**src/rtl/msi_pkg.sv**
```systemverilog
// MSI message generator shared types, constants and vector-allocation helpers.
// Latency: n/a (package only).
// Backpressure: n/a (package only).
package msi_pkg;

  typedef enum logic {
    IDLE = 1'b0,
    SEND = 1'b1
  } msi_state_t;

  localparam int MSI_MAX_VEC = 32;

  // log2 of the allocated vector count: mme saturates at 5 (6/7 read as 5)
  // and never exceeds what the function actually requested.
  function automatic int alloc_log2(input logic [2:0] mme, input int num_vec);
    int nlog;
    int m;
    nlog = $clog2(num_vec);
    m    = (mme > 3'd5) ? 5 : int'(mme);
    return (m < nlog) ? m : nlog;
  endfunction

  // Sources beyond the allocated range fold onto the last allocated vector.
  function automatic int eff_vec(input int v, input logic [2:0] mme, input int num_vec);
    int alloc;
    alloc = 1 << alloc_log2(mme, num_vec);
    return (v < alloc) ? v : alloc - 1;
  endfunction

endpackage

```
**src/rtl/msi_priority_encoder.sv**
```systemverilog
// Lowest-index select over a request vector.
// Latency: purely combinational.
// Backpressure: none; any/idx follow req directly.
module msi_priority_encoder #(
  parameter int NUM_VEC = 32,
  parameter int IDX_W   = 5
) (
  input  logic [NUM_VEC-1:0] req,
  output logic               any,
  output logic [IDX_W-1:0]   idx
);

  // Scan from the top down so the last hit (the lowest index) wins.
  always_comb begin
    any = 1'b0;
    idx = '0;
    for (int i = NUM_VEC - 1; i >= 0; i--) begin
      if (req[i]) begin
        any = 1'b1;
        idx = IDX_W'(i);
      end
    end
  end

endmodule

```
**src/rtl/msi_message_generator.sv**
```systemverilog
// Collects interrupt pulses into pending bits and emits one MSI memory write per message.
// Latency: int_req at cycle N -> pending at N+1 -> req_valid at N+2; at most one message per 2 cycles.
// Backpressure: request held stable in SEND until req_ready; new pulses keep accumulating as pending bits.
module msi_message_generator
  import msi_pkg::*;
#(
  parameter int NUM_VEC = 32
) (
  input  logic               clk,
  input  logic               rst,
  input  logic               msi_enable,
  input  logic [2:0]         mme,
  input  logic [31:0]        msg_addr,
  input  logic [15:0]        msg_data,
  input  logic [NUM_VEC-1:0] mask_bits,
  input  logic [NUM_VEC-1:0] int_req,
  output logic [NUM_VEC-1:0] pending_bits,
  output logic               req_valid,
  input  logic               req_ready,
  output logic [31:0]        req_addr,
  output logic [31:0]        req_data,
  output logic               msg_sent
);

  localparam int IDX_W = (NUM_VEC > 1) ? $clog2(NUM_VEC) : 1;

  msi_state_t         state_q;
  msi_state_t         state_d;
  logic [NUM_VEC-1:0] pending_q;
  logic [NUM_VEC-1:0] pending_d;
  logic [NUM_VEC-1:0] set_vec;
  logic [NUM_VEC-1:0] clr_vec;
  logic [NUM_VEC-1:0] eligible;
  logic               sel_any;
  logic [IDX_W-1:0]   sel_idx;
  logic               load;
  logic [31:0]        req_addr_q;
  logic [31:0]        req_data_q;
  logic [15:0]        low_mask;
  logic [15:0]        merged_data;
  int                 k_log;

  // Address bits [1:0] are forced to zero on the request.
  logic unused_addr_lsbs;
  assign unused_addr_lsbs = &{1'b0, msg_addr[1:0]};

  assign eligible = pending_q & ~mask_bits;

  msi_priority_encoder #(
    .NUM_VEC (NUM_VEC),
    .IDX_W   (IDX_W)
  ) u_prio (
    .req (eligible),
    .any (sel_any),
    .idx (sel_idx)
  );

  // Map each source pulse onto its effective (possibly aliased) vector.
  always_comb begin
    set_vec = '0;
    for (int t = 0; t < NUM_VEC; t++) begin
      for (int v = 0; v < NUM_VEC; v++) begin
        if (int_req[v] && (eff_vec(v, mme, NUM_VEC) == t)) begin
          set_vec[t] = 1'b1;
        end
      end
    end
  end

  // Next state: pick a message in IDLE, wait out the handshake in SEND.
  always_comb begin
    state_d = state_q;
    load    = 1'b0;
    case (state_q)
      IDLE: begin
        if (msi_enable && sel_any) begin
          load    = 1'b1;
          state_d = SEND;
        end
      end
      SEND: begin
        if (req_ready) begin
          state_d = IDLE;
        end
      end
      default: state_d = IDLE;
    endcase
  end

  // Clear the selected bit on load; a same-cycle pulse re-sets it (set wins).
  always_comb begin
    clr_vec = '0;
    for (int i = 0; i < NUM_VEC; i++) begin
      if (load && (sel_idx == IDX_W'(i))) begin
        clr_vec[i] = 1'b1;
      end
    end
    pending_d = msi_enable ? ((pending_q & ~clr_vec) | set_vec) : '0;
  end

  // Merge the vector number into the low log2(ALLOC) bits of Message Data.
  always_comb begin
    k_log       = alloc_log2(mme, NUM_VEC);
    low_mask    = 16'((1 << k_log) - 1);
    merged_data = (msg_data & ~low_mask) | (16'(sel_idx) & low_mask);
  end

  // State, pending bits and the request payload captured on IDLE->SEND.
  always_ff @(posedge clk) begin
    if (rst) begin
      state_q    <= IDLE;
      pending_q  <= '0;
      req_addr_q <= '0;
      req_data_q <= '0;
    end else begin
      state_q   <= state_d;
      pending_q <= pending_d;
      if (load) begin
        req_addr_q <= {msg_addr[31:2], 2'b00};
        req_data_q <= {16'h0000, merged_data};
      end
    end
  end

  assign pending_bits = pending_q;
  assign req_valid    = (state_q == SEND);
  assign req_addr     = req_addr_q;
  assign req_data     = req_data_q;
  assign msg_sent     = req_valid & req_ready;

endmodule

```
**config.mk**
```make
export PLATFORM = asap7
export DESIGN_NAME = msi_message_generator
export DESIGN_NICKNAME = d
export VERILOG_FILES = /design/src/rtl/msi_pkg.sv /design/src/rtl/msi_priority_encoder.sv /design/src/rtl/msi_message_generator.sv
export SDC_FILE = /design/constraint.sdc
export NUM_CORES = 1
export LEC_CHECK = 0
export BUFFER_PORTS_ARGS = -buffer_cell BUFx2_ASAP7_75t_R
export CORE_ASPECT_RATIO = 1.1
export CORE_MARGIN = 1.5
export CORE_UTILIZATION = 55
export CORNER = BC
export CTS_BUF_LIST = BUFx8_ASAP7_75t_R
export DETAILED_ROUTE_END_ITERATION = 7
export GPL_TIMING_DRIVEN = 1
export PLACE_DENSITY = 0.89
export SKIP_CTS_REPAIR_TIMING = 1
export SYNTH_ARGS = -nofsm -noshare
export SYNTH_HDL_FRONTEND = slang
export SYNTH_SLANG_ARGS = --single-unit
```
**constraint.sdc**
```tcl
# times in ps, capacitances in fF
create_clock -name clk -period 845 [get_ports clk]
set_input_delay 169 -clock clk [delete_from_list [all_inputs] [get_ports clk]]
set_output_delay 169 -clock clk [all_outputs]
set_load 2 [all_outputs]
```
==> results of run 1 <==
## final cells by class
class / instances / area [µm²] / area share, %
clock buffers: 10 / 1.75 / 2.09
clock inverters: 6 / 0.437 / 0.521
multi-input cells: 343 / 36.5 / 43.5
repair buffers: 197 / 14.4 / 17.1
tie cells: 18 / 0.787 / 0.939
flip-flops and latches: 79 / 23.0 / 27.5
well taps: 84 / 2.45 / 2.92
inverters: 104 / 4.55 / 5.42
## per-layer routing
| metal | track usage, % | share of wire (%) | vias up |
|---|---|---|---|
| M5 | 4.06 | 5.9 | 0 |
| M7 | 0 | 0 | - |
| M4 | 4.59 | 15 | 117 |
| M3 | 20.8 | 45 | 497 |
| M2 | 22.7 | 34 | 3058 |
| M1 | - | - | 2283 |
| M6 | 0 | 0 | 0 |
## registers in the layout (all words and copies together) (netlist names)
| signal | cells |
|---|---|
| req_valid | 1 |
| req_data | 16 |
| pending_bits | 32 |
| req_addr | 30 |
## cells in the mapped netlist
library cell	count	area share (%)
INVx1	104	6.8
DFFHQNx1	79	34
OA211x2	72	12
NAND2x1	66	8.6
BUFx2	43	4.7
AO21x1	38	4.9
OA21x2	31	4.7
OR2x2	21	2.7
AND2x2	17	2.2
NOR2x1	12	1.6
OA22x2	11	2.4
OR4x1	11	1.7
OR3x1	9	1.2
AND3x1	8	1.0
OA31x2	8	2.6
AOI211x1	6	1.6
AOI21x1	6	1.0
OAI21x1	6	1.0
AND4x1	5	0.76
OA222x2	5	1.3
OAI22x1	4	0.87
AO31x2	2	0.69
AO32x1	2	0.35
AND5x1	1	0.17
AO33x2	1	0.22
OR5x1	1	0.17
TIELOx1	1	0.065
## path summary, 6_finish.rpt
| kind | start | endpoint |
|---|---|---|
| max | mask_bits[1] | req_addr[15]$_SDFFE_PP0P_ |
| min reg2reg | pending_bits[23]$_SDFF_PP0_ | pending_bits[23]$_SDFF_PP0_ |
| min | pending_bits[23]$_SDFF_PP0_ | pending_bits[23]$_SDFF_PP0_ |
| max reg2reg | pending_bits[0]$_SDFF_PP0_ | req_addr[15]$_SDFFE_PP0P_ |
## logic make-up (layout without fill, tap and decap cells)
family          count (synthesis)  in the layout  share of synthesized area, %
simple gates                  151            151                          20.1
buf+inv                       147            317                          11.4
compound gates                192            192                          34.2
other cells                     1             18                        0.0650
flops                          79             79                          34.3
## worst reg2reg max path, delay by kind of cell, from the launching register on
family	cells	stage delay (ps)
AND/OR/NAND/NOR	2	32
AO/OA/AOI/OAI	4	202
buffers and inverters	1	78
flip-flops	1	49
## power by group
group | switching (mW) | leakage [nW] | internal (mW)
registers | 0.0105 | 12.8 | 0.162
clock network | 0.0541 | 1.82 | 0.0569
logic | 0.0670 | 36.7 | 0.0645
total | 0.132 | 51.3 | 0.283
## stage by stage
| stage | instances | total power [mW] |
|---|---|---|
| after detailed placement | 825 | 0.307 |
| after global routing | 841 | 0.427 |
| after global placement | 825 | 0.306 |
| after CTS | 841 | 0.416 |
| final | 841 | 0.415 |
| after floorplan | 587 | 0.269 |
==> run_results.csv, run 1 <==
group,metric,value,unit
run_status,status,"completed",
grt,grt_overflow,0,
critical_path,r2r_slack,476,ps
logic_synthesis,yosys.cell_types.count,27,
critical_path,crit_required,877,ps
sta,setup_viol,0,
floorplan,die_x,13.5,µm
place,hpwl,1.49,mm
sta,finalSetupTns,0,ps
final_layout,nets,871,
critical_path,critPathBufInv,2,
logic_synthesis,syn_area,67.3,µm²
cts,clockBufferDepth,2,
logic_synthesis,syn_inst,570,
critical_path,ff2ff_path_depth,7,
grt,grt_max_degree,50,
pwr,irDropWorstVdd,0.00266,V
detailed_routing,wl_per_cell,2.16,µm
place,port_buffers,196,
cts,clk_pin_slew_worst_paths,14,ps
logic_synthesis,ys_warn_count,1,
grt,grt_pass1_vias,5550,
final_layout,fin_util,70.2,%
cts,cts_tree,"done",
sta,slew_headroom,17.4,%
sta,rsz0062_at_grt,"no",
detailed_routing,drc,0,
detailed_routing,wl_m3,821,µm
detailed_routing,wl_m4,269,µm
sta,period_share,54.1,%
logic_synthesis,ys_ff_latch,79,
floorplan,core_area,119,µm²
detailed_routing,finalWirelength,1.82,mm
floorplan,io_pins,217,
grt,grt_pass1_wl,2.71,mm
critical_path,worst_path_most_repeated_cell,"OA211x2",
critical_path,slowest_delay,105,ps
sta,fin_ws,388,ps
critical_path,start_kind,"input port",
place,dpl_cell_area,81.7,µm²
final_layout,stdcell_area,83.9,µm²
place,gp_congestion,0.591,
cts,cts-root-buf,"BUFx8",
critical_path,critical_path.cell_chain,"BUFx2 -> OA22x2 -> OA211x2 -> AND2x2 -> NAND2x1 -> OAI21x1 -> BUFx3 -> OA211x2",
critical_path,crit_cells,8,
sta,finalMaxSlewViolations,0,
critical_path,worstPathArrival,489,ps
final_layout,fillers,658,
detailed_routing,firstDrtPassIters,4,
sta,skew,2.55,ps
sta,clock.fmax,2190,MHz
place,place_ws,342,ps
cts,clkLatencyLatePin,41,ps
detailed_routing,drt-vias-per-instance,7.08,
sta,tightest_slew,264,ps
floorplan,dieHeight,14.6,µm
critical_path,crit_path_end_kind,"flip-flop",
grt,grt_use_total,10.7,%
logic_synthesis,ys_seq_area_share,34.3,%
floorplan,dieArea,198,µm²
final_layout,mostFrequentLayoutCell,"BUFx2",
critical_path,worstPathMaxFanout,49,
min_path,whs_path_depth,1,
sta,finalHoldViolations,0,
detailed_routing,ant_nets,0,
logic_synthesis,synth.avg_cell_area,0.118,µm²
final_layout,antenna_cells,0,
pwr,cellPowerDensity,4950,nW/µm²
cts,numClockSinks,79,
sta,period_needed,457,ps
floorplan,core.rowCount,42,
cts,ctsHtreeMaxLevel,3,
job,cap_violations,0,
cts,numCtsBuffers,9,
detailed_routing,wl_m2,618,µm
detailed_routing,vias,5955,
floorplan,initial_core_util,56.3,%
critical_path,path_class,"in2reg",
critical_path,critPathSlowestCell,"OAI21x1",
final_layout,final_cell_mix,"196 x BUFx2, 105 x INVx1, 79 x DFFHQNx1",
sta,whs,47.3,ps
detailed_routing,drtIter0Drc,99,
critical_path,cp_top_family,"compound AO/OA/AOI/OAI gates",
pwr,p_leak,51.3,nW
final_layout,area_growth,24.7,%
min_path,min_path_type,"reg2reg",
final_layout,layout-drive-gt1-share,50.2,%
Power figures use the tool's default switching activity.
==> run 2, diff against run 1 <==
- ABC_AREA: not set -> 1
- CORE_UTILIZATION: 55 -> 52
- PLACE_DENSITY: 0.89 -> 0.84
- clock period: 845 -> 480 ps (I/O delays scaled with it)
==> run 2 against run 1 <==
Against the previous run: register-to-register slack got worse by 310 ps; combinational power grew 89%; die area is 6.9% higher; worst hold slack worse by 1.7 ps; clock skew increased by 1.3 ps; global-route usage is 0.14 points lower; final cell count is 6.5% higher.
==> run_results.csv, run 2 <==
group,metric,value,unit
pwr,p_sw_share,33.5,%
detailed_routing,finalWirelength,1.85,mm
pwr,pwr-share-seq,38.9,%
sta,period_needed,333,ps
detailed_routing,firstDrtPassIters,4,
grt,grt_pass1_wl,2.83,mm
sta,finalMaxSlewViolations,0,
place,dpl_cell_area,84.3,µm²
grt,grt_max_degree,46,
final_layout,nets,922,
critical_path,start_kind,"input port",
critical_path,crit_path_end_kind,"flip-flop",
sta,period_share,69.3,%
final_layout,area_growth,25.9,%
job,cap_violations,0,
sta,clock.fmax,3000,MHz
min_path,whs_path_depth,2,
floorplan,dieHeight,15.1,µm
critical_path,worstPathArrival,360,ps
cts,clockBufferDepth,2,
cts,numClockSinks,79,
logic_synthesis,ys_top_cells_by_count,"129 x INVx1, 89 x OA21x2, 79 x DFFHQNx1",
logic_synthesis,yosysTopAreaCell,"DFFHQNx1",
critical_path,slowest_delay,41,ps
min_path,min_path_type,"reg2reg",
floorplan,initial_core_util,53.1,%
final_layout,fillers,682,
detailed_routing,vias,5952,
pwr,cellPowerDensity,8650,nW/µm²
logic_synthesis,synth.avg_cell_area,0.113,µm²
final_layout,stdcell_area,87.1,µm²
grt,grt_pass1_vias,5674,
detailed_routing,drt-vias-per-instance,6.64,
logic_synthesis,syn_area,69.2,µm²
critical_path,worst_path_most_repeated_cell,"OAI21x1",
floorplan,core_area,130,µm²
detailed_routing,ant_nets,0,
grt,grt_overflow,0,
cts,clk_pin_slew_worst_paths,14,ps
pwr,pwr-share-clk,27.9,%
logic_synthesis,synthTopCellsByArea,"DFFHQNx1 33%, OA21x2 13%, AOI21x1 8.9%, OAI21x1 8.9%, INVx1 8.2%",
critical_path,critPathSlowestCell,"AO21x1",
run_status,status,"completed",
critical_path,ff2ff_path_depth,16,
sta,finalSetupTns,0,ps
logic_synthesis,synthArstFlopShare,0,%
pwr,pwr-share-comb,33.2,%
logic_synthesis,ys_seq_area_share,33.3,%
critical_path,worstPathMaxFanout,10,
sta,finalHoldViolations,0,
floorplan,io_pins,217,
cts,cts-root-buf,"BUFx8",
sta,skew,3.86,ps
critical_path,critical_path.cell_chain,"BUFx2 -> NOR2x1 -> INVx1 -> NAND2x1 -> AO21x1 -> AOI21x1 -> OAI21x1 -> AND3x1 -> OA21x2 -> OA211x2 -> OAI21x1 -> AO21x1 -> INVx2 -> AND2x2 -> NAND2x1 -> OAI21x1 -> AOI21x1",
logic_synthesis,yosys.cell_types.count,26,
pwr,switchingPower,252,µW
final_layout,mostFrequentLayoutCell,"BUFx2",
pwr,p_leak,52.6,nW
cts,ctsHtreeMaxLevel,3,
place,port_buffers,196,
logic_synthesis,netlist.area_leader.share,33.3,%
cts,cts_tree,"done",
final_layout,layout-drive-gt1-share,42.2,%
cts,clkLatencyLatePin,43,ps
place,hpwl,1.58,mm
cts,numCtsBuffers,9,
critical_path,path_class,"in2reg",
logic_synthesis,ys_dominant_reg_cell,"DFFHQNx1",
logic_synthesis,ys_ff_latch,79,
logic_synthesis,syn_inst,614,
sta,rsz0062_at_grt,"no",
grt,grt_use_total,10.5,%
floorplan,dieArea,211,µm²
final_layout,final_cell_mix,"196 x BUFx2, 129 x INVx1, 89 x OA21x2",
floorplan,die_x,14.0,µm
pwr,p_int,501,µW
sta,setup_viol,0,
logic_synthesis,yosys.cell_count.top_type,"INVx1",
sta,tightest_slew,163,ps
pwr,irDropWorstVdd,0.00524,V
detailed_routing,wl_per_cell,2.06,µm
detailed_routing,drc,0,
detailed_routing,drtIter0Drc,76,
final_layout,antenna_cells,0,
final_layout,largest_register_ffs,32,
critical_path,crit_required,507,ps
sta,slew_headroom,48.9,%
floorplan,core.rowCount,44,
logic_synthesis,ys_warn_count,1,
place,gp_congestion,0.622,
## run 2: cell count changes after synthesis, moves of 17 or more
cell,previous run,this run
OA211x2,72,3
AO21x1,38,13
OAI21x1,6,53
NOR2x1,12,42
OA21x2,31,89
NAND2x1,66,46
AOI21x1,6,53
INVx1,104,129
OR2x2,21,4
## run 2: metal layers
metal | wire length, µm | vias to the layer above | part of all wire [%] | GRT usage, %
M7 | 0 | - | 0 | 0
M6 | 0 | 0 | 0 | 0
M5 | 173 | 0 | 9.4 | 6.15
M4 | 224 | 153 | 12 | 4.76
M3 | 848 | 469 | 46 | 20.2
M2 | 603 | 3024 | 33 | 20.6
M1 | - | 2306 | - | -
## run 2: kinds of logic (layout without fill, tap and decap cells)
group	count (synthesis)	in the layout	synth area share, %
simple gates	148	148	20.2
other cells	1	18	0.0632
compound gates	214	214	33.8
buf+inv	172	349	12.7
flops	79	79	33.3
## run 2: critical path, delay by kind of cell
| family | cells | cell delay [ps] |
|---|---|---|
| simple gates | 5 | 74 |
| compound gates | 9 | 148 |
| buf+inv | 3 | 38 |
## run 2: metrics by stage
| stage | cells | util (%) | hold WS, ps | total power, mW | setup slack [ps] |
|---|---|---|---|---|---|
| 3_5_place_dp | 880 | 64.7 | 45.2 | 0.550 | 111 |
| 4_1_cts | 896 | 66.8 | 45.7 | 0.754 | 152 |
| 2_1_floorplan | 631 | - | 44.0 | 0.487 | 146 |
| 3_3_place_gp | 880 | 64.7 | 45.5 | 0.547 | 115 |
| 5_1_grt | 896 | 66.8 | 47.8 | 0.772 | 143 |
| 6_report | 896 | 66.8 | 45.6 | 0.753 | 147 |
## run 2: area by class of cell
type / instances / area, µm² / area share [%]
Clock buffer: 10 / 1.75 / 2.01
Multi-Input combinational cell: 362 / 37.3 / 42.9
Timing Repair Buffer: 200 / 14.6 / 16.8
Clock inverter: 6 / 1.05 / 1.21
Inverter: 133 / 5.90 / 6.78
Tie cell: 18 / 0.787 / 0.904
Tap cell: 88 / 2.57 / 2.95
Sequential cell: 79 / 23.0 / 26.5
## run 2: final timing paths
path	to	from	slack (ps)
worst max-delay path	pending_bits[18]$_SDFF_PP0_	mask_bits[31]	147
worst min-delay path	req_data[4]$_SDFFE_PP0P_	req_data[4]$_SDFFE_PP0P_	46
worst max register to register	pending_bits[18]$_SDFF_PP0_	pending_bits[26]$_SDFF_PP0_	168
worst min register to register	req_data[4]$_SDFFE_PP0P_	req_data[4]$_SDFFE_PP0P_	46
## run 2: power groups by stage
stage	Clock, mW	Combinational (mW)	Sequential, mW
floorplan	0	0.186	0.300
global placement	0	0.246	0.301
detailed placement	0	0.249	0.301
CTS	0.211	0.249	0.294
global route	0.218	0.260	0.294
finish	0.210	0.250	0.293
